$ cat config.mk
export PLATFORM = ihp-sg13g2
export DESIGN_NAME = tcheck_ctrl_flat
export DESIGN_NICKNAME = d
export VERILOG_FILES = /design/src/rtl/tcheck_pkg.sv /design/src/rtl/tcheck_if.sv /design/src/rtl/tcheck_chan.sv /design/src/rtl/tcheck_ctrl.sv /design/src/flat_wrapper.sv
export SDC_FILE = /design/constraint.sdc
export NUM_CORES = 1
export LEC_CHECK = 0
export ABC_AREA = 1
export BUFFER_PORTS_ARGS = -buffer_cell sg13g2_buf_2
export CORE_MARGIN = 25
export CORE_UTILIZATION = 50
export CTS_BUF_LIST = sg13g2_buf_4 sg13g2_buf_8
export CTS_CLUSTER_DIAMETER = 60
export DETAILED_ROUTE_END_ITERATION = 6
export HOLD_SLACK_MARGIN = 0.03
export PLACE_DENSITY = 0.69
export SLEW_MARGIN = 20
export SYNTH_ARGS = -nofsm -noshare
export SYNTH_HDL_FRONTEND = slang
export SYNTH_HIERARCHICAL = 1
export SYNTH_SLANG_ARGS = --single-unit
export TNS_END_PERCENT = 100
$ cat constraint.sdc
create_clock -name clk -period 2.8 [get_ports clk]
set_input_delay 0 -clock clk [delete_from_list [all_inputs] [get_ports clk]]
set_output_delay 0 -clock clk [all_outputs]
set_load 0.1 [all_outputs]
$ cat src/rtl/tcheck_pkg.sv
// Shared definitions for the setup/hold timing-check controller.
package tcheck_pkg;
    localparam int NCH_DEF   = 4;
    localparam int CNT_W_DEF = 8;

    typedef enum logic {
        KIND_SETUP = 1'b0,
        KIND_HOLD  = 1'b1
    } kind_e;

    typedef struct packed {
        logic [$clog2(NCH_DEF)-1:0] ch;
        kind_e                      kind;
        logic [CNT_W_DEF-1:0]       delta;
    } report_t;

    // Channel-index width that stays legal for a single-channel build.
    function automatic int ch_width(input int n);
        return (n > 1) ? $clog2(n) : 1;
    endfunction
endpackage

$ cat src/rtl/tcheck_if.sv
// Event, configuration and violation-report signals of tcheck_ctrl.
interface tcheck_if import tcheck_pkg::*; #(
    parameter int NCH   = NCH_DEF,
    parameter int CNT_W = CNT_W_DEF
) ();
    localparam int CH_W = ch_width(NCH);

    logic [NCH-1:0]   ref_ev;
    logic [NCH-1:0]   dat_ev;
    logic             cfg_we;
    logic [CH_W-1:0]  cfg_ch;
    logic             cfg_kind;
    logic [CNT_W-1:0] cfg_limit;
    logic             ovf_clr;
    logic             vio_valid;
    logic             vio_ready;
    logic [CH_W-1:0]  vio_ch;
    logic             vio_kind;
    logic [CNT_W-1:0] vio_delta;
    logic [NCH-1:0]   ovf;

    modport master (
        output ref_ev, dat_ev, cfg_we, cfg_ch, cfg_kind, cfg_limit, ovf_clr, vio_ready,
        input  vio_valid, vio_ch, vio_kind, vio_delta, ovf
    );
    modport slave (
        input  ref_ev, dat_ev, cfg_we, cfg_ch, cfg_kind, cfg_limit, ovf_clr, vio_ready,
        output vio_valid, vio_ch, vio_kind, vio_delta, ovf
    );
endinterface

$ cat src/rtl/tcheck_chan.sv
// One check channel: separation counters, setup/hold limits, checks and a
// single pending-report slot with a sticky lost-report flag.
module tcheck_chan import tcheck_pkg::*; #(
    parameter int CNT_W = CNT_W_DEF
) (
    input  logic             clk,
    input  logic             srst,
    input  logic             ref_ev,
    input  logic             dat_ev,
    input  logic             we_setup,
    input  logic             we_hold,
    input  logic [CNT_W-1:0] cfg_limit,
    input  logic             ovf_clr,
    input  logic             grant,
    output logic             pend,
    output logic             pend_kind,
    output logic [CNT_W-1:0] pend_delta,
    output logic             ovf
);
    localparam logic [CNT_W-1:0] CNT_MAX = '1;

    logic [CNT_W-1:0] since_dat_reg, setup_lim_reg, hold_lim_reg, hold_cnt_reg, delta_reg;
    logic             hold_open_reg, pend_reg, ovf_reg;
    kind_e            kind_reg;

    logic [CNT_W-1:0] sep, new_delta;
    logic             hold_win, setup_vio, hold_vio, new_vio, drop;
    kind_e            new_kind;

    // A same-cycle dat_ev counts as zero separation and only ever as SETUP.
    always_comb begin
        sep       = dat_ev ? '0 : since_dat_reg;
        hold_win  = hold_open_reg && (hold_cnt_reg <= hold_lim_reg);
        setup_vio = ref_ev && (setup_lim_reg != '0) && (sep < setup_lim_reg);
        hold_vio  = dat_ev && !ref_ev && (hold_lim_reg != '0) && hold_win;
        new_vio   = setup_vio || hold_vio;
        new_kind  = hold_vio ? KIND_HOLD : KIND_SETUP;
        new_delta = hold_vio ? hold_cnt_reg : sep;
        drop      = new_vio && pend_reg && !grant;
    end

    always_ff @(posedge clk) begin
        if (srst) begin
            since_dat_reg <= CNT_MAX;
            setup_lim_reg <= '0;
            hold_lim_reg  <= '0;
            hold_cnt_reg  <= '0;
            hold_open_reg <= 1'b0;
            pend_reg      <= 1'b0;
            kind_reg      <= KIND_SETUP;
            delta_reg     <= '0;
            ovf_reg       <= 1'b0;
        end else begin
            since_dat_reg <= (sep == CNT_MAX) ? CNT_MAX : sep + 1'b1;
            if (we_setup) setup_lim_reg <= cfg_limit;
            if (we_hold)  hold_lim_reg  <= cfg_limit;
            if (ref_ev) begin
                hold_open_reg <= 1'b1;
                hold_cnt_reg  <= CNT_W'(1);
            end else if (hold_open_reg) begin
                if (hold_cnt_reg >= hold_lim_reg) hold_open_reg <= 1'b0;
                else                              hold_cnt_reg  <= hold_cnt_reg + 1'b1;
            end
            // A grant in the same cycle frees the slot, so the new report fits.
            if (new_vio && !drop) begin
                pend_reg  <= 1'b1;
                kind_reg  <= new_kind;
                delta_reg <= new_delta;
            end else if (grant) begin
                pend_reg  <= 1'b0;
            end
            ovf_reg <= (ovf_reg && !ovf_clr) || drop;
        end
    end

    assign pend       = pend_reg;
    assign pend_kind  = kind_reg;
    assign pend_delta = delta_reg;
    assign ovf        = ovf_reg;
endmodule

$ cat src/rtl/tcheck_ctrl.sv
// Setup/hold checker: NCH check channels feeding a round-robin arbiter and a
// registered violation-report output with valid/ready handshake.
module tcheck_ctrl import tcheck_pkg::*; #(
    parameter int NCH   = NCH_DEF,
    parameter int CNT_W = CNT_W_DEF
) (
    input logic     clk,
    input logic     rst,
    tcheck_if.slave bus
);
    localparam int CH_W = ch_width(NCH);

    logic [NCH-1:0]   pend, pend_kind, grant, ovf_bits;
    logic [CNT_W-1:0] pend_delta [NCH];
    logic [CH_W-1:0]  ptr_reg, sel, idx;
    logic             any_pend, load;
    logic             vio_valid_reg, vio_kind_reg;
    logic [CH_W-1:0]  vio_ch_reg;
    logic [CNT_W-1:0] vio_delta_reg;

    generate
        for (genvar gi = 0; gi < NCH; gi++) begin : g_chan
            tcheck_chan #(.CNT_W(CNT_W)) u_chan (
                .clk        (clk),
                .srst       (rst),
                .ref_ev     (bus.ref_ev[gi]),
                .dat_ev     (bus.dat_ev[gi]),
                .we_setup   (bus.cfg_we && (bus.cfg_ch == CH_W'(gi)) && !bus.cfg_kind),
                .we_hold    (bus.cfg_we && (bus.cfg_ch == CH_W'(gi)) &&  bus.cfg_kind),
                .cfg_limit  (bus.cfg_limit),
                .ovf_clr    (bus.ovf_clr),
                .grant      (grant[gi]),
                .pend       (pend[gi]),
                .pend_kind  (pend_kind[gi]),
                .pend_delta (pend_delta[gi]),
                .ovf        (ovf_bits[gi])
            );
        end
    endgenerate

    // Scan from the farthest offset down so the nearest pending channel after ptr wins.
    always_comb begin
        load     = !vio_valid_reg || bus.vio_ready;
        any_pend = 1'b0;
        sel      = '0;
        idx      = '0;
        for (int i = NCH - 1; i >= 0; i--) begin
            idx = CH_W'((int'(ptr_reg) + i) % NCH);
            if (pend[idx]) begin
                any_pend = 1'b1;
                sel      = idx;
            end
        end
        grant = '0;
        if (load && any_pend) grant[sel] = 1'b1;
    end

    always_ff @(posedge clk) begin
        if (rst) begin
            ptr_reg       <= '0;
            vio_valid_reg <= 1'b0;
            vio_ch_reg    <= '0;
            vio_kind_reg  <= 1'b0;
            vio_delta_reg <= '0;
        end else if (load) begin
            if (any_pend) begin
                vio_valid_reg <= 1'b1;
                vio_ch_reg    <= sel;
                vio_kind_reg  <= pend_kind[sel];
                vio_delta_reg <= pend_delta[sel];
                ptr_reg       <= (sel == CH_W'(NCH - 1)) ? '0 : sel + 1'b1;
            end else begin
                vio_valid_reg <= 1'b0;
            end
        end
    end

    assign bus.vio_valid = vio_valid_reg;
    assign bus.vio_ch    = vio_ch_reg;
    assign bus.vio_kind  = vio_kind_reg;
    assign bus.vio_delta = vio_delta_reg;
    assign bus.ovf       = ovf_bits;
endmodule

$ cat src/flat_wrapper.sv
// flat-port wrapper written by rule: the top's interface ports become plain ports
module tcheck_ctrl_flat import tcheck_pkg::*;
#(
    parameter int NCH   = NCH_DEF,
    parameter int CNT_W = CNT_W_DEF
)
  (clk, rst, bus_ref_ev, bus_dat_ev, bus_cfg_we, bus_cfg_ch, bus_cfg_kind, bus_cfg_limit, bus_ovf_clr, bus_vio_ready, bus_vio_valid, bus_vio_ch, bus_vio_kind, bus_vio_delta, bus_ovf);
  tcheck_if #(.NCH(NCH), .CNT_W(CNT_W)) bus_i ();
  input logic clk;
  input logic rst;
  input wire logic [$bits(bus_i.ref_ev)-1:0] bus_ref_ev;
  input wire logic [$bits(bus_i.dat_ev)-1:0] bus_dat_ev;
  input wire logic [$bits(bus_i.cfg_we)-1:0] bus_cfg_we;
  input wire logic [$bits(bus_i.cfg_ch)-1:0] bus_cfg_ch;
  input wire logic [$bits(bus_i.cfg_kind)-1:0] bus_cfg_kind;
  input wire logic [$bits(bus_i.cfg_limit)-1:0] bus_cfg_limit;
  input wire logic [$bits(bus_i.ovf_clr)-1:0] bus_ovf_clr;
  input wire logic [$bits(bus_i.vio_ready)-1:0] bus_vio_ready;
  output wire logic [$bits(bus_i.vio_valid)-1:0] bus_vio_valid;
  output wire logic [$bits(bus_i.vio_ch)-1:0] bus_vio_ch;
  output wire logic [$bits(bus_i.vio_kind)-1:0] bus_vio_kind;
  output wire logic [$bits(bus_i.vio_delta)-1:0] bus_vio_delta;
  output wire logic [$bits(bus_i.ovf)-1:0] bus_ovf;
  assign bus_i.ref_ev = bus_ref_ev;
  assign bus_i.dat_ev = bus_dat_ev;
  assign bus_i.cfg_we = bus_cfg_we;
  assign bus_i.cfg_ch = bus_cfg_ch;
  assign bus_i.cfg_kind = bus_cfg_kind;
  assign bus_i.cfg_limit = bus_cfg_limit;
  assign bus_i.ovf_clr = bus_ovf_clr;
  assign bus_i.vio_ready = bus_vio_ready;
  assign bus_vio_valid = bus_i.vio_valid;
  assign bus_vio_ch = bus_i.vio_ch;
  assign bus_vio_kind = bus_i.vio_kind;
  assign bus_vio_delta = bus_i.vio_delta;
  assign bus_ovf = bus_i.ovf;
  tcheck_ctrl #(.NCH(NCH), .CNT_W(CNT_W)) u_core (.clk(clk), .rst(rst), .bus(bus_i));
endmodule
$ cat ihp-sg13g2_excerpts/config.mk
# From ihp-sg13g2/config.mk (excerpt)
# The design's config.mk overrides what is set with ?=.
export DONT_USE_CELLS += \
sg13g2_lgcp_1 \
sg13g2_sighold \
sg13g2_slgcp_1 \
sg13g2_dfrbp_2
export IO_PLACER_V ?= Metal2
export IO_PLACER_H ?= Metal3
export CORE_MARGIN ?= 17.5
export PLACE_DENSITY ?= 0.65
export MIN_ROUTING_LAYER    ?= Metal2
export MAX_ROUTING_LAYER    ?= Metal5
$ cat ihp-sg13g2_excerpts/tech.lef
# From ihp-sg13g2/lef/sg13g2_tech.lef (excerpt)
LAYER Metal1
  TYPE ROUTING ;
  DIRECTION HORIZONTAL ;
  PITCH 0.42 ;
  WIDTH 0.16 ;
END Metal1
LAYER Metal2
  TYPE ROUTING ;
  DIRECTION VERTICAL ;
  PITCH 0.48 ;
  WIDTH 0.20 ;
END Metal2
LAYER Metal3
  TYPE ROUTING ;
  DIRECTION HORIZONTAL ;
  PITCH 0.42 ;
  WIDTH 0.20 ;
END Metal3
LAYER Metal4
  TYPE ROUTING ;
  DIRECTION VERTICAL ;
  PITCH 0.48 ;
  WIDTH 0.20 ;
END Metal4
LAYER Metal5
  TYPE ROUTING ;
  DIRECTION HORIZONTAL ;
  PITCH 0.42 ;
  WIDTH 0.20 ;
END Metal5
# From ihp-sg13g2/lef/sg13g2_stdcell.lef (excerpt)
SITE CoreSite
  CLASS CORE ;
  SIZE 0.48 BY 3.78 ;
END CoreSite
$ cat ihp-sg13g2_excerpts/setRC.tcl
# From ihp-sg13g2/setRC.tcl (excerpt)
# Resistance in kohm and capacitance in pF, per um of wire. Final timing uses extracted values instead.
set_layer_rc -layer Metal2 -resistance 2.53519E-03 -capacitance 1.69121E-04
set_layer_rc -layer Metal3 -resistance 1.54329E-03 -capacitance 1.82832E-04
set_layer_rc -layer Metal4 -resistance 6.31424E-04 -capacitance 1.66454E-04
set_layer_rc -layer Metal5 -resistance 6.84051E-04 -capacitance 8.57431E-05
set_wire_rc -signal -resistance 2.07259E-03 -capacitance 1.73072E-04
set_wire_rc -clock -resistance 2.48603E-03 -capacitance 1.44812E-04
$ cat ihp-sg13g2_excerpts/cells.lib
/* An excerpt, not the whole library; the values are those that the flow read. Cells: for some kinds
   of gate, the type with the most instances after synthesis (run 1). It also covers part of the
   worst setup path after synthesis (run 1). Some of that path's arcs have their delay table, with
   only the index points near the path's slews and loads. The other tables are samples, cut to their
   first index points. Other cells, attributes and tables are omitted. */
/* ihp-sg13g2/lib/sg13g2_stdcell_typ_1p20V_25C.lib */
library (sg13g2_stdcell_typ_1p20V_25C) {
  delay_model : table_lookup;
  capacitive_load_unit (1,pf);
  leakage_power_unit : "1pW";
  time_unit : "1ns";
  voltage_unit : "1V";
  nom_temperature : 25;
  nom_voltage : 1.2;
  operating_conditions (sg13g2_stdcell_typ_1p20V_25C) {
    process : 1;
    temperature : 25;
    voltage : 1.2;
  }
  power_lut_template (POWER_7x7ds1) {
    variable_1 : input_transition_time;
    variable_2 : total_output_net_capacitance;
  }
  lu_table_template (TIMING_DELAY_7x7ds1) {
    variable_1 : input_net_transition;
    variable_2 : total_output_net_capacitance;
  }
  power_lut_template (passive_POWER_7x1ds1) {
    variable_1 : input_transition_time;
  }
  cell (sg13g2_buf_16) {
    area : 45.36;
    pin (X) {
      direction : "output";
      function : "A";
      timing () {
        related_pin : "A";
        timing_sense : positive_unate;
        timing_type : combinational;
        cell_rise (TIMING_DELAY_7x7ds1) {
          index_1 ("0.0186, 0.0966");
          index_2 ("0.001, 0.3744");
          values ( \
            "0.0559696, 0.129942", \
            "0.09361, 0.168776" \
          );
        }
      }
    }
    pin (A) {
      direction : "input";
      capacitance : 0.0170499;
    }
  }
  cell (sg13g2_dfrbpq_1) {
    area : 48.9888;
    cell_leakage_power : 510.516;
    pin (Q) {
      direction : "output";
      function : "IQ";
    }
    pin (CLK) {
      direction : "input";
      capacitance : 0.00276968;
      internal_power () {
        rise_power (passive_POWER_7x1ds1) {
          index_1 ("0.0186, 0.0966, 0.174");
          values ( \
            "0.0110468, 0.0106605, 0.0106869" \
          );
        }
      }
    }
    pin (D) {
      direction : "input";
      capacitance : 0.00141962;
    }
    pin (RESET_B) {
      direction : "input";
      capacitance : 0.00508666;
    }
    ff (IQ,IQN) {
      clear : "RESET_B'";
      clocked_on : "CLK";
      next_state : "D";
    }
  }
  cell (sg13g2_inv_1) {
    area : 5.4432;
    cell_leakage_power : 63.0032;
    pin (Y) {
      direction : "output";
      function : "!(A)";
    }
    pin (A) {
      direction : "input";
      capacitance : 0.00286745;
    }
  }
  cell (sg13g2_inv_8) {
    area : 18.144;
    pin (Y) {
      direction : "output";
      function : "!(A)";
      timing () {
        related_pin : "A";
        timing_sense : negative_unate;
        timing_type : combinational;
        cell_fall (TIMING_DELAY_7x7ds1) {
          index_1 ("0.0186, 0.0966");
          index_2 ("0.001, 0.1872");
          values ( \
            "0.0159371, 0.0723144", \
            "0.0310848, 0.117886" \
          );
        }
      }
    }
    pin (A) {
      direction : "input";
      capacitance : 0.0224507;
    }
  }
  cell (sg13g2_nand2_1) {
    area : 7.2576;
    cell_leakage_power : 81.2456;
    pin (Y) {
      direction : "output";
      function : "!(A*B)";
      internal_power () {
        related_pin : "B";
        rise_power (POWER_7x7ds1) {
          index_1 ("0.0186, 0.0966, 0.174");
          index_2 ("0.001, 0.0234");
          values ( \
            "0.00191815, 0.00206323", \
            "0.00176814, 0.00192937", \
            "0.00188254, 0.00186873" \
          );
        }
      }
    }
    pin (A) {
      direction : "input";
      capacitance : 0.00288593;
    }
    pin (B) {
      direction : "input";
      capacitance : 0.00297812;
    }
  }
  cell (sg13g2_nand3_1) {
    area : 9.072;
    pin (Y) {
      direction : "output";
      function : "!(A*B*C)";
      timing () {
        related_pin : "C";
        timing_sense : negative_unate;
        timing_type : combinational;
        cell_rise (TIMING_DELAY_7x7ds1) {
          index_1 ("0.0186, 0.0966");
          index_2 ("0.001, 0.0234, 0.039");
          values ( \
            "0.0313866, 0.0958941, 0.139441", \
            "0.0617536, 0.139592, 0.184045" \
          );
        }
      }
    }
    pin (A) {
      direction : "input";
      capacitance : 0.00287977;
    }
    pin (B) {
      direction : "input";
      capacitance : 0.00300949;
    }
    pin (C) {
      direction : "input";
      capacitance : 0.00297917;
    }
  }
  cell (sg13g2_nor3_1) {
    area : 9.072;
    pin (Y) {
      direction : "output";
      function : "!(A+B+C)";
      timing () {
        related_pin : "C";
        timing_sense : negative_unate;
        timing_type : combinational;
        cell_rise (TIMING_DELAY_7x7ds1) {
          index_1 ("0.0186, 0.0966, 0.174");
          index_2 ("0.001, 0.0234");
          values ( \
            "0.05497, 0.255903", \
            "0.079928, 0.28532", \
            "0.0963977, 0.315647" \
          );
        }
      }
    }
    pin (A) {
      direction : "input";
      capacitance : 0.00301098;
    }
    pin (B) {
      direction : "input";
      capacitance : 0.00302226;
    }
    pin (C) {
      direction : "input";
      capacitance : 0.00289876;
    }
  }
}
; Word level (Yosys, flattened, before mapping)
; Cells that the tools add are included.
[op_classes]
addsub = 12
multipliers = 0
div_mod_pow = 0
n_lt_le_gt_ge = 19
eq_ne = 12
shift = 0
muxes = 70
n_bitwise = 5
n_reduce_logical = 112
[op_table]
columns = cell, n
row1 = 8-bit 2-to-1 mux, 10
row2 = 8-bit by 1-bit adder with 8-bit output (second input constant), 8
row3 = 8-bit nonzero test, 8
row4 = 1-bit logical AND, 54
row5 = 1-bit 2-to-1 mux, 47
row6 = 8-bit equality test (second input constant), 4
row7 = 8-bit >= comparator, 4
row8 = 8-bit less-or-equal comparator, 4
row9 = 8-bit less-than comparator, 4
row10 = 2-bit AND reduction, 9
row11 = 8-bit binary-select mux with 2-bit select, 1
row12 = 2-bit nonzero test, 8
row13 = 2-bit OR reduction, 8
row14 = 1-bit zero test, 15
row15 = 2-bit by 3-bit less-than comparator with 1-bit output (second input constant), 5
row16 = 1-bit binary-select mux with 2-bit select, 5
row17 = 2-bit 2-to-1 mux, 5
row18 = 1-bit logical OR, 9
row19 = 2-bit != test (second input constant), 4
row20 = 2-bit equality test (second input constant), 3
row21 = 2-bit by 1-bit adder with 2-bit output (second input constant), 2
row22 = 2-bit adder (second input constant), 2
row23 = 4-bit 2-to-1 mux, 1
row24 = 1-bit NOT, 4
row25 = other kinds (6), 6
[word_totals]
reg_bits = 190
latch_bits = 0
mem_bits_rw = 0
rom_bits = 0
in_bits = 24
output_inout_bits = 16
word_cells = 275
mem_count = 0

; Depth between registers and ports, before layout
; Gate-level depths: netlist (run 1).
[logic_depth]
ltp_word = 17
mapped_depth = 18
mapped_depth_nobuf = 16

; Modules after synthesis
; The synthesis (run 1) kept the hierarchy.
[modules_own_cells]
columns = mod, instances, cells_each, area_each_um2, seq_area_each_um2
row1 = tcheck_chan, 4, 296, 4238.2, 2155.5
row2 = tcheck_ctrl, 1, 184, 2248.0, 685.8

; Worst setup path after synthesis (run 1)
; No wires, ideal clock.
[synth_path]
kind = reg-to-reg
from = register u_core.ptr_reg[0]
to = register u_core.g_chan[0].u_chan.kind_reg
setup_time_ns = 0.122
t_arrival_ns = 1.441
t_required_ns = 2.678
slack_ns = 1.237
stages_incl_launch_ff = 17
path_buffers = 5
synth_period_minus_slack_ns = 1.563
cell_sequence = dfrbpq_1 buf_16 inv_8 nor2_2 or2_2 nand3_1 nand3_1 buf_8 nand2_2 buf_8 buf_8 nor3_1 nand2b_1 nand2_2 buf_8 nand2_2 a21oi_1
[synth_between]
elab_chain_len = 16
elab_cells_between_ends = 30
classes_between = add/sub: 3 / order compare: 2 / mux: 19 / reduce/logical: 6
[synth_rtl]
columns = element, line
row1 = "start, declared", tcheck_ctrl.sv:15  ; logic [CH_W-1:0] ptr_reg, sel, idx;
row2 = "start signal, assigned", tcheck_ctrl.sv:71  ; ptr_reg <= (sel == CH_W'(NCH - 1)) ? '0 : sel + 1'b1;
row3 = 2-bit adder, tcheck_ctrl.sv:48  ; idx = CH_W'((int'(ptr_reg) + i) % NCH);
row4 = 1-bit binary-select mux with 2-bit select, tcheck_ctrl.sv:49  ; if (pend[idx]) begin
row5 = 1-bit 2-to-1 mux (not written as such), tcheck_ctrl.sv:49
row6 = 2-bit 2-to-1 mux (4 in a row), tcheck_ctrl.sv:49
row7 = 2-bit by 3-bit less-than comparator with 1-bit output (not written as such) or 2-bit by 1-bit >= comparator with 1-bit output (tied branches), tcheck_ctrl.sv:55  ; if (load && any_pend) grant[sel] = 1'b1;
row8 = 1-bit logical AND (not written as such), tcheck_ctrl.sv:55
row9 = 1-bit 2-to-1 mux (not written as such), tcheck_ctrl.sv:55
row10 = 1-bit demux with 2-bit select, tcheck_ctrl.sv:55
row11 = 4-bit 2-to-1 mux (*), tcheck_ctrl.sv:55
row12 = net u_core.grant[0], tcheck_ctrl.sv:13  ; logic [NCH-1:0] pend, pend_kind, grant, ovf_bits;
row13 = 1-bit zero test (*), tcheck_chan.sv:39  ; drop = new_vio && pend_reg && !grant;
row14 = 1-bit logical AND (*), tcheck_chan.sv:39
row15 = 1-bit zero test (*), tcheck_chan.sv:65  ; if (new_vio && !drop) begin
row16 = 1-bit logical AND (*), tcheck_chan.sv:65
row17 = "end signal, assigned", tcheck_chan.sv:67  ; kind_reg <= new_kind;
row18 = "end, declared", tcheck_chan.sv:24  ; kind_e kind_reg;
; Mark *: on every way through the listed nets, which the timed path passes. The rest lies on a longest branch. The select of a mux whose other input is x is not followed.
; A chain may end at the register's enable or synchronous reset.

; Final worst setup path (run 1)
[layout_path]
from = register u_core.ptr_reg[0]
to = register u_core.g_chan[2].u_chan.delta_reg[3]
[layout_between]
elab_chain_len = 16
elab_cells_between_ends = 30
classes_between = add/sub: 3 / order compare: 2 / mux: 19 / reduce/logical: 6
[layout_rtl]
columns = element, line
row1 = 2-bit adder, tcheck_ctrl.sv:48
row2 = 1-bit binary-select mux with 2-bit select, tcheck_ctrl.sv:49
row3 = 1-bit 2-to-1 mux (not written as such), tcheck_ctrl.sv:49
row4 = 2-bit 2-to-1 mux (4 in a row), tcheck_ctrl.sv:49
row5 = 2-bit by 3-bit less-than comparator with 1-bit output (not written as such) or 2-bit by 1-bit >= comparator with 1-bit output (tied branches), tcheck_ctrl.sv:55
row6 = 1-bit logical AND (not written as such), tcheck_ctrl.sv:55
row7 = 1-bit 2-to-1 mux (not written as such), tcheck_ctrl.sv:55
row8 = 1-bit demux with 2-bit select, tcheck_ctrl.sv:55
row9 = 4-bit 2-to-1 mux (*), tcheck_ctrl.sv:55
row10 = net u_core.grant[2], tcheck_ctrl.sv:13
row11 = 1-bit zero test (*), tcheck_chan.sv:39
row12 = 1-bit logical AND (*), tcheck_chan.sv:39
row13 = 1-bit zero test (*), tcheck_chan.sv:65
row14 = 1-bit logical AND (*), tcheck_chan.sv:65
row15 = "end signal, assigned", tcheck_chan.sv:68  ; delta_reg <= new_delta;
row16 = "end, declared", tcheck_chan.sv:22  ; logic [CNT_W-1:0] since_dat_reg, setup_lim_reg, hold_lim_reg, hold_cnt_reg, delta_reg;
; Marks and branches as above.

; Cells and area after synthesis (run 1), for the excerpt's cell types
[synth_cell_usage]
columns = cell_type, n, area_um2
row1 = nand2_1, 224, 1625.7
row2 = dfrbpq_1, 190, 9307.9
row3 = inv_1, 188, 1023.3
row4 = nor3_1, 51, 462.7
row5 = nand3_1, 45, 408.2
row6 = buf_16, 1, 45.4
row7 = inv_8, 1, 18.1
row8 = types not in the excerpt (24), 668, 6309.4
row9 = all cells, 1368, 19200.7

; Worst setup path after synthesis (run 1), arc by arc
; No wires, ideal clock.
[synth_path_start]
kind = reg-to-reg
launch_clk_at_ns = 0.0000
[synth_path_arcs]
columns = cell_type, pins, edges, input_slew_ns, fanout, load_pF, arc_delay_ns, out_arrival_ns
row1 = dfrbpq_1, CLK->Q, rise->rise, 0.0000, 1, 0.0173, 0.1948, 0.1948
row2 = buf_16, A->X, rise->rise, 0.0798, 9, 0.0566, 0.0967, 0.2915
row3 = inv_8, A->Y, rise->fall, 0.0306, 5, 0.0170, 0.0235, 0.3150
row4 = nor2_2, B->Y, fall->rise, 0.0150, 2, 0.0053, 0.0431, 0.3582
row5 = or2_2, B->X, rise->rise, 0.0430, 2, 0.0058, 0.0826, 0.4408
row6 = nand3_1, A->Y, rise->fall, 0.0276, 3, 0.0079, 0.0894, 0.5302
row7 = nand3_1, C->Y, fall->rise, 0.0902, 1, 0.0087, 0.0857, 0.6159
row8 = buf_8, A->X, rise->rise, 0.0670, 10, 0.0339, 0.0924, 0.7083
row9 = nand2_2, B->Y, rise->fall, 0.0323, 2, 0.0113, 0.0606, 0.7689
row10 = buf_8, A->X, fall->fall, 0.0555, 10, 0.0366, 0.0932, 0.8621
row11 = buf_8, A->X, fall->fall, 0.0303, 10, 0.0286, 0.0784, 0.9405
row12 = nor3_1, C->Y, fall->rise, 0.0266, 1, 0.0023, 0.0690, 1.0095
row13 = nand2b_1, A_N->Y, rise->rise, 0.0764, 4, 0.0144, 0.1163, 1.1258
row14 = nand2_2, B->Y, rise->fall, 0.0747, 9, 0.0312, 0.1226, 1.2483
row15 = buf_8, A->X, fall->fall, 0.1052, 10, 0.0522, 0.1214, 1.3697
row16 = nand2_2, A->Y, fall->rise, 0.0375, 1, 0.0030, 0.0281, 1.3978
row17 = a21oi_1, A1->Y, rise->fall, 0.0229, 1, 0.0014, 0.0429, 1.4407
[synth_capture]
t_arrival_ns = 1.4407
t_required_ns = 2.6777
slack_ns = 1.2370

==> impl_metrics.tcl, run 1 <==
set metrics [dict create \
    ys.flop_type "dfrbpq_1" \
    grt_pass1_vias 9436 \
    nNetsFinal 1703 \
    vias_per_cell 5.52 \
    drive_gt1_share_pct 12.2 \
    syn2layout_area_growth_pct 16.3 \
    drc 0 \
    final_area_um2 22300 \
    crit_family "simple AND/OR/NAND/NOR gates" \
    crit_chain "buf_1, nor2_2, or2_2, nand3_1, nand2b_1, nand2_1, buf_1, inv_1, nand2_1, nor2_1, nand2b_1, nand2_2, buf_1, nand2_1, nand2_1, nor2_1" \
    place_hpwl_um 28400 \
    port_buffers 39 \
    final_max_slew_viol_count 0 \
    synth_top_area_share_pct 48.5 \
    wl_um 36500 \
    violations "fanout limit" \
    antenna_found_initial 0 \
    cts_max_level 5 \
    pre_cts_ws_ns 0.670 \
    max_clock_freq_mhz 456 \
    n_antenna_cell 0 \
    hold_viol_final 0 \
    synth_commonest_cells "nand2_1, dfrbpq_1, inv_1" \
    insertion_delay_ns 0.31 \
    ys_types 31 \
    crit_buf_inv 4 \
    gp_congestion 0.493 \
    cpMostUsedCell "nand2_1" \
    cts_buffer_depth 3 \
    required_ns 2.99 \
    synthTopCellsByArea "dfrbpq_1, nand2_1, a21oi_1" \
    crit_path_end_kind "register" \
    total_power_uw 7130 \
    drt_first_pass_iters 5 \
    placed_cell_area_um2 20900 \
    core_um2 37700 \
    metal3_usage_pct 13.4 \
    cts-resized-gates 0 \
    crit_path_start_kind "register" \
    hold_path.startpoint "bus_cfg_limit[5]" \
    skew_ns 0.00907 \
    yosysWarnings 8 \
    syn-cell-area_um2 19200 \
    fp.dieW_um 246 \
    synth_largest_area_cell "dfrbpq_1" \
    critPathKind "reg -> reg" \
    clock_sinks 190 \
    gr-total-overflow 0 \
    fp-row-count 51 \
    arrival_ns 2.38 \
    die_area_um2 60500 \
    vias 9270 \
    grtUsagemetal2_pct 18.9 \
    grt_pass1_wl_um 59000 \
    leakagePower_uw 1.05 \
    crit_path_max_incr_delay_ns 0.24 \
    io_pins 40 \
    numCtsBuffers 49 \
    min_period_over_period_pct 78.4 \
    status "complete, but fails checks" \
    top_usage_layer "Metal2" \
    start_util_pct 51.0 \
    final_util_pct 59.3 \
    hold_depth 3 \
    wl_per_cell_um 21.8 \
    fin_ws_ns 0.605 \
    cts_tree "done" \
    worstMarginPinSlew_ns 0.448 \
    track_usage_pct 8.07 \
    ys_ff_latch 190 \
    clock-root-buffer "buf_8" \
    rsz0062_at_grt "no" \
    min_to "u_core/g_chan[2].u_chan/setup_lim_reg[5]" \
    netlist_instances 1368 \
    die_y_um 246 \
    n_tap_cell 0 \
    grt_max_degree 17 \
    nFillCells 2135 \
    drt_iter0_drc 602 \
    seq_area_frac_synth_pct 48.5 \
    ff2ff_path_depth 16 \
    ir_drop_mv 6.19 \
    drv_fanout 1 \
    slowest_stage "buf_1" \
    hold_class "in -> reg" \
    reg2reg_to "u_core/g_chan[2].u_chan/pend_delta[3]" \
    ant_nets 0 \
    drv_cap 0 \
    crit_fanout 8 \
    min_period_ns 2.20 \
    finalSetupTns_ns 0 \
    r2r_slack_ns 0.60 \
    synth.most_common_cell "nand2_1" \
    avgSynthCellArea_um2 14.0 \
    metal4_usage_pct 0.515 \
    timing.rr.start "u_core/ptr_reg[0]" \
    max_slew_margin_pct 82.1 \
    setup_viol 0 \
    clkSlewWorstSetupHoldPaths_ns 0.03 \
    p_per_area_nw_per_um2 319 \
]
==> routing by layer <==
metal / vias up / wire length, um
Metal1: 4998 / -
Metal2: 4024 / 18000
Metal3: 245 / 16700
Metal4: 3 / 1750
Metal5: - / 7
==> through the flow <==
step	cells	hold slack [ns]
finish	1679	0.0483
global placement	1611	0.235
detailed placement	1611	0.243
floorplan	1553	0.0527
CTS	1679	0.0385
global route	1679	0.0409
==> cells by family (layout without fill, tap and decap cells) <==
kind of cell | Yosys count | in the layout | synth area share [%]
compound gates | 290 | 290 | 14.1
xor+xnor | 14 | 14 | 1.06
buf+inv | 235 | 361 | 8.20
flops | 190 | 190 | 48.5
other cells | 5 | 190 | 0.189
simple gates | 634 | 634 | 28.0
==> worst max path at each step <==
stage,startpoint,end,slack (ns),depth (start not counted)
after floorplan,u_core/ptr_reg[0],u_core/g_chan[0].u_chan/pend_kind,1.24,16
after global placement,u_core/ptr_reg[0],u_core/g_chan[2].u_chan/pend_delta[2],0.77,16
after detailed placement,u_core/ptr_reg[0],u_core/g_chan[2].u_chan/pend_delta[3],0.67,16
after CTS,u_core/ptr_reg[0],u_core/g_chan[2].u_chan/pend_delta[3],0.64,16
after global routing,u_core/ptr_reg[0],u_core/g_chan[1].u_chan/pend_delta[7],0.41,16
final,u_core/ptr_reg[0],u_core/g_chan[2].u_chan/pend_delta[3],0.60,16
==> layout make-up <==
type | count | area, um^2 | share of cell area [%]
flip-flops and latches | 190 | 9310 | 41.7
multi-input cells | 938 | 8280 | 37.1
tie cells | 190 | 1380 | 6.18
inverters | 205 | 1200 | 5.38
clock buffers | 49 | 1160 | 5.18
repair buffers | 105 | 987 | 4.42
clock inverters | 2 | 10.9 | 0.0488
==> report_power, final <==
group	total [uW]	internal, uW	switching (uW)
combinational	1100	338	758
clock	2070	1280	781
sequential	3970	3890	75.2
==> repair_timing <==
item,CTS,global route
setup buffers,0,0
hold endpoints to repair,63,0
hold buffers,17,0
==> worst min-delay path, delay by kind of cell <==
kind,cells,cell delay [ns]
compound gates,2,0.16
buf+inv,1,0.16
==> cells in the final DEF (no fill, tap or decap), types with 45 or more instances in the layout <==
cell type  Yosys  layout
nand2_1      224     224
inv_1        188     190
dfrbpq_1     190     190
tiehi          5     190
nor2_1       130     130
a21oi_1      130     130
o21ai_1      128     128
nor3_1        51      51
buf_8          7      49
buf_1         20      49
nand3_1       45      45
Note: power is estimated with default switching activity, not from simulation.
==> run 2, diff against run 1 <==
PLACE_DENSITY = 0.71   (was 0.69)
clock period = 1.8 ns   (was 2.8 ns; I/O delays follow)
==> impl_metrics.tcl, run 2 (synthesized netlist as in run 1, its figures left out) <==
set metrics [dict create \
    place_hpwl_um 28500 \
    die_y_um 246 \
    drt_iter0_drc 559 \
    ir_drop_mv 11.5 \
    leakagePower_uw 1.05 \
    dp_cells 1614 \
    n_tap_cell 0 \
    clock-root-buffer "buf_8" \
    drc 0 \
    drv_cap 0 \
    syn2layout_area_growth_pct 17.3 \
    drive_gt1_share_pct 13.2 \
    vias 9490 \
    finalSetupTns_ns 0 \
    nNetsFinal 1717 \
    grt_pass1_wl_um 58800 \
    min_period_ns 1.63 \
    clock_sinks 190 \
    fin_hold_ws_ns 0.0557 \
    cts_tree "done" \
    start_util_pct 51.0 \
    hold_class "in -> reg" \
    fp-row-count 51 \
    setup_viol 0 \
    critical_path_cell_count 17 \
    mostFrequentLayoutCells "nand2_1, inv_1, dfrbpq_1, tiehi, a21oi_1" \
    pre_cts_ws_ns 0.0226 \
    skew_ns 0.00786 \
    ant_nets 0 \
    crit_path_end_kind "register" \
    layoutNonFillerInstCount 1693 \
    p_per_area_nw_per_um2 495 \
    max_slew_margin_pct 84.0 \
    gr-total-overflow 0 \
    final_common_cell "nand2_1" \
    violations "fanout limit" \
    hold_viol_final 0 \
    crit_path_max_incr_delay_ns 0.20 \
    port_buffers 39 \
    crit_chain "buf_8, inv_8, nand2_1, nand2_1, nand2_1, nand2_2, nand2_2, nand3_1, nand2_2, nand2_1, nor2_1, nand2b_2, nand2_2, buf_4, nand2_1, nand2_1, nor2_1" \
    cpMostUsedCell "nand2_1" \
    max_clock_freq_mhz 615 \
    antenna_found_initial 0 \
    crit_buf_inv 3 \
    gp_congestion 0.484 \
    final_max_slew_viol_count 0 \
    required_ns 1.98 \
    critPathKind "reg -> reg" \
    wl_um 36700 \
    drv_fanout 1 \
    clkSlewWorstSetupHoldPaths_ns 0.03 \
    die_area_um2 60500 \
    fin_ws_ns 0.173 \
    io_pins 40 \
    cts_buffer_depth 3 \
    drt_first_pass_iters 5 \
    arrival_ns 1.81 \
    worstMarginPinSlew_ns 0.401 \
    crit_family "simple AND/OR/NAND/NOR gates" \
    core_um2 37700 \
    status "complete, but fails checks" \
    n_antenna_cell 0 \
    min_period_over_period_pct 90.4 \
    grt_max_degree 17 \
    crit_fanout 8 \
    vias_per_cell 5.61 \
    numCtsBuffers 49 \
    insertion_delay_ns 0.31 \
    track_usage_pct 8.05 \
    fp.dieW_um 246 \
    crit_path_start_kind "register" \
    wl_per_cell_um 21.7 \
    cts_max_level 5 \
    hold_depth 5 \
    slowest_stage "dfrbpq_1" \
    ff2ff_path_depth 17 \
    grt_pass1_vias 9365 \
]
==> run 2: cell count changes in the layout (fill, tap and decap cells not counted), moves of 2 or more <==
cell	delta
nand2b_1	-4
buf_2	+5
nand2b_2	+4
nor2_2	+2
buf_4	+4
nor2_1	-2
buf_1	+3
==> run 2: cell type report <==
class	count	area (um^2)
clock buffer	49	1160
clock inverter	2	10.9
fill	2100	15100
inverter	205	1200
multi-input combinational	938	8320
sequential	190	9310
tie	190	1380
timing repair buffer	119	1150
==> run 2: path summary, 6_finish.rpt <==
path / startpoint / endpoint / slack [ns]
hold reg to reg: u_core/g_chan[2].u_chan/ovf / u_core/g_chan[2].u_chan/ovf / 0.31
hold / removal: bus_dat_ev[3] / u_core/g_chan[3].u_chan/since_dat_reg[0] / 0.06
setup / recovery: u_core/ptr_reg[0] / u_core/g_chan[1].u_chan/pend_delta[7] / 0.17
setup reg to reg: u_core/ptr_reg[0] / u_core/g_chan[1].u_chan/pend_delta[7] / 0.17
==> run 2: per-layer routing <==
metal	up-vias	share of wire (%)	GRT usage (%)	routed length, um
Metal1	5034	-	-	-
Metal2	4232	50	19.0	18400
Metal5	-	0.076	0	28
Metal3	222	46	13.6	17000
Metal4	2	3.6	0.120	1310
==> run 2: timing repair <==
item / CTS / global route
hold buffers: 18 / 0
setup buffers: 0 / 10
hold endpoints to repair: 68 / 0
endpoints found under the setup margin: 0 / 47
resized for setup: 0 / 18
==> run 2: worst reg2reg max path: stages, from the launching register on <==
cell and delay, ns:
dfrbpq_1 0.20, buf_8 0.11, inv_8 0.03, nand2_1 0.03, nand2_1 0.07, nand2_1 0.08, nand2_2 0.06, nand2_2 0.05
nand3_1 0.11, nand2_2 0.10, nand2_1 0.08, nor2_1 0.09, nand2b_2 0.13, nand2_2 0.09, buf_4 0.12, nand2_1 0.04
nand2_1 0.05, nor2_1 0.08
==> run 2: where the power goes <==
group          total [uW]  switching (uW)  internal, uW
clock                3200            1210          2000
sequential           6180             120          6060
combinational        1770            1190           575
total               11100            2520          8630
==> run 2: stage by stage <==
| stage | utilization, % | power, uW | cell area [um^2] |
|---|---|---|---|
| 4_1_cts | 59.4 | 11100 | 22400 |
| 3_3_place_gp | 55.5 | 7890 | 20900 |
| 2_1_floorplan | - | 7570 | 20500 |
| 3_5_place_dp | 55.5 | 7920 | 20900 |
| 6_report | 59.8 | 11100 | 22500 |
| 5_1_grt | 59.8 | 11600 | 22500 |
==> run 3, diff against run 2 <==
SYNTH_HIERARCHICAL = unset   (was 1)
==> impl_metrics.tcl, run 3 <==
set metrics [dict create \
    die_area_um2 59800 \
    finalSetupTns_ns 0 \
    p_clk_share_pct 31.1 \
    grt_max_degree 17 \
    sequentialPowerShare_pct 59.1 \
    syn2layout_area_growth_pct 16.5 \
    status "complete, but fails checks" \
    leakagePower_uw 1.06 \
    gr-total-overflow 0 \
    drv_fanout 1 \
    drc 0 \
    required_ns 1.98 \
    synth_top_area_share_pct 49.2 \
    skew_ns 0.00553 \
    ys_types 31 \
    drv_cap 0 \
    clock_sinks 190 \
    crit_fanout 8 \
    nNetsFinal 1698 \
    arrival_ns 1.83 \
    ys_ff_latch 190 \
    port_buffers 39 \
    combinationalPowerShare_pct 9.7 \
    crit_path_end_kind "register" \
    cts_tree "done" \
    power.internal_uw 8240 \
    insertion_delay_ns 0.31 \
    track_usage_pct 8.25 \
    avgSynthCellArea_um2 13.9 \
    fp-row-count 51 \
    vias_per_cell 5.52 \
    die_y_um 244 \
    fp.dieW_um 244 \
    vias 9240 \
    crit_family "simple AND/OR/NAND/NOR gates" \
    min_period_over_period_pct 92.0 \
    timing.rr.start "u_core.g_chan[0].u_chan.pend" \
    crit_buf_inv 2 \
    ir_drop_mv 9.45 \
    io_pins 40 \
    synth_commonest_cells "nand2_1, inv_1, dfrbpq_1" \
    final_max_slew_viol_count 0 \
    start_util_pct 50.6 \
    rsz0062_at_grt "no" \
    drt_first_pass_iters 5 \
    startpoint "u_core.g_chan[0].u_chan.pend" \
    wl_per_cell_um 21.8 \
    final_common_cell "nand2_1" \
    synthTopCellsByArea "dfrbpq_1, nand2_1, a21oi_1" \
    min_period_ns 1.66 \
    swShare_pct 19.2 \
    yosysWarnings 1 \
    drt_iter0_drc 512 \
    hold_class "in -> reg" \
    clkSlewWorstSetupHoldPaths_ns 0.03 \
    total_power_uw 10200 \
    gp_congestion 0.503 \
    grt_pass1_vias 9081 \
    synth.most_common_cell "nand2_1" \
    critPathKind "reg -> reg" \
    n_antenna_cell 0 \
    mostFrequentLayoutCells "nand2_1, inv_1, tiehi" \
    ys.flop_type "dfrbpq_1" \
    netlist_instances 1362 \
    hold_path.startpoint "bus_cfg_ch[0]" \
    crit_chain "inv_1, o21ai_1, nand2_2, o21ai_1, nand2_2, nand2_1, nand2_2, nand2_2, nand3_1, nand2_2, nand2_2, buf_4, nand2_1, nand2_1, nor2_1" \
    r2r_slack_ns 0.14 \
    p_switching_uw 1960 \
    cts_buffer_depth 3 \
    clock-root-buffer "buf_8" \
    cpMostUsedCell "nand2_2" \
    cts_max_level 5 \
    max_clock_freq_mhz 604 \
    ant_nets 0 \
    hold_viol_final 0 \
    synth_largest_area_cell "dfrbpq_1" \
    slowest_stage "dfrbpq_1" \
    nFillCells 2058 \
    worstMarginPinSlew_ns 0.490 \
    p_per_area_nw_per_um2 463 \
    numCtsBuffers 49 \
    violations "fanout limit" \
    grt_pass1_wl_um 57800 \
    place_hpwl_um 28100 \
    max_slew_margin_pct 80.4 \
    setup_viol 0 \
    wl_um 36400 \
    drive_gt1_share_pct 8.42 \
    crit_path_max_incr_delay_ns 0.26 \
    seq_area_frac_synth_pct 49.2 \
    crit_path_start_kind "register" \
    antenna_found_initial 0 \
    n_tap_cell 0 \
    core_um2 37400 \
    syn-cell-area_um2 18900 \
]
## run 3: area by class of cell
class	count	area [um^2]	area share, %
Clock buffer	49	1160	5.25
Timing Repair Buffer	133	1270	5.76
Sequential cell	190	9310	42.3
Clock inverter	2	10.9	0.0494
Inverter	208	1130	5.15
Tie cell	190	1380	6.26
Multi-Input combinational cell	902	7770	35.3
## run 3: path summary, 6_finish.rpt
check / end / cells past startpoint
min: u_core.g_chan[1].u_chan.setup_lim_reg[5] / 4
max: u_core.g_chan[1].u_chan.pend_delta[3] / 15
max reg2reg: u_core.g_chan[1].u_chan.pend_delta[3] / 15
min reg2reg: u_core.g_chan[1].u_chan.hold_cnt_reg[4] / 2
## run 3: cell families (layout without fill, tap and decap cells)
kind of cell | Yosys count | in the layout | share of synthesized area [%]
flops | 190 | 190 | 49.2
simple gates | 556 | 556 | 23.8
buf+inv | 269 | 392 | 9.65
xor+xnor | 9 | 9 | 0.691
compound gates | 337 | 337 | 16.6
other cells | 1 | 190 | 0.0384
## run 3: worst min-delay path, cell delays in order
cell and delay (ns):
buf_2 0.08, nand3_1 0.10, o21ai_1 0.08, a21oi_1 0.04
## run 3: what timing repair did
| action | 4_1_cts | 5_1_grt |
|---|---|---|
| hold buffers | 21 | 1 |
| setup endpoints to repair | 12 | 39 |
| endpoints found under the hold margin | 66 | 3 |
| resized for setup | 2 | 8 |
| pin swaps | 0 | 2 |
| setup buffers | 0 | 8 |
| gates cloned | 0 | 0 |
## run 3: layer usage
layer	wire length (um)	vias up	part of all wire, %	GRT usage, %
Metal1	-	4962	-	-
Metal3	16700	223	46	13.6
Metal4	1100	2	3.0	0.0733
Metal2	18600	4053	51	20.0
Metal5	18	-	0.049	0
## run 3: per-stage QoR
| stage | cells | hold WS [ns] | instance area, um^2 | setup WS, ns | util (%) |
|---|---|---|---|---|---|
| after floorplan | 1551 | 0.131 | 20300 | 0.275 | - |
| final | 1674 | 0.0622 | 22000 | 0.144 | 58.9 |
| after CTS | 1665 | 0.0389 | 21900 | 0.0150 | 58.7 |
| after global placement | 1593 | 0.223 | 20400 | 0.0925 | 54.6 |
| after detailed placement | 1593 | 0.237 | 20400 | -0.0602 | 54.6 |
| after global routing | 1674 | 0.0579 | 22000 | 0.000378 | 58.9 |
## run 3: power groups by stage
stage | logic [uW] | clock network (uW) | registers [uW]
3_3_place_gp | 925 | 0 | 6070
4_1_cts | 970 | 3220 | 6030
2_1_floorplan | 618 | 0 | 6180
5_1_grt | 1110 | 3400 | 6040
6_report | 994 | 3170 | 6030
3_5_place_dp | 939 | 0 | 6080
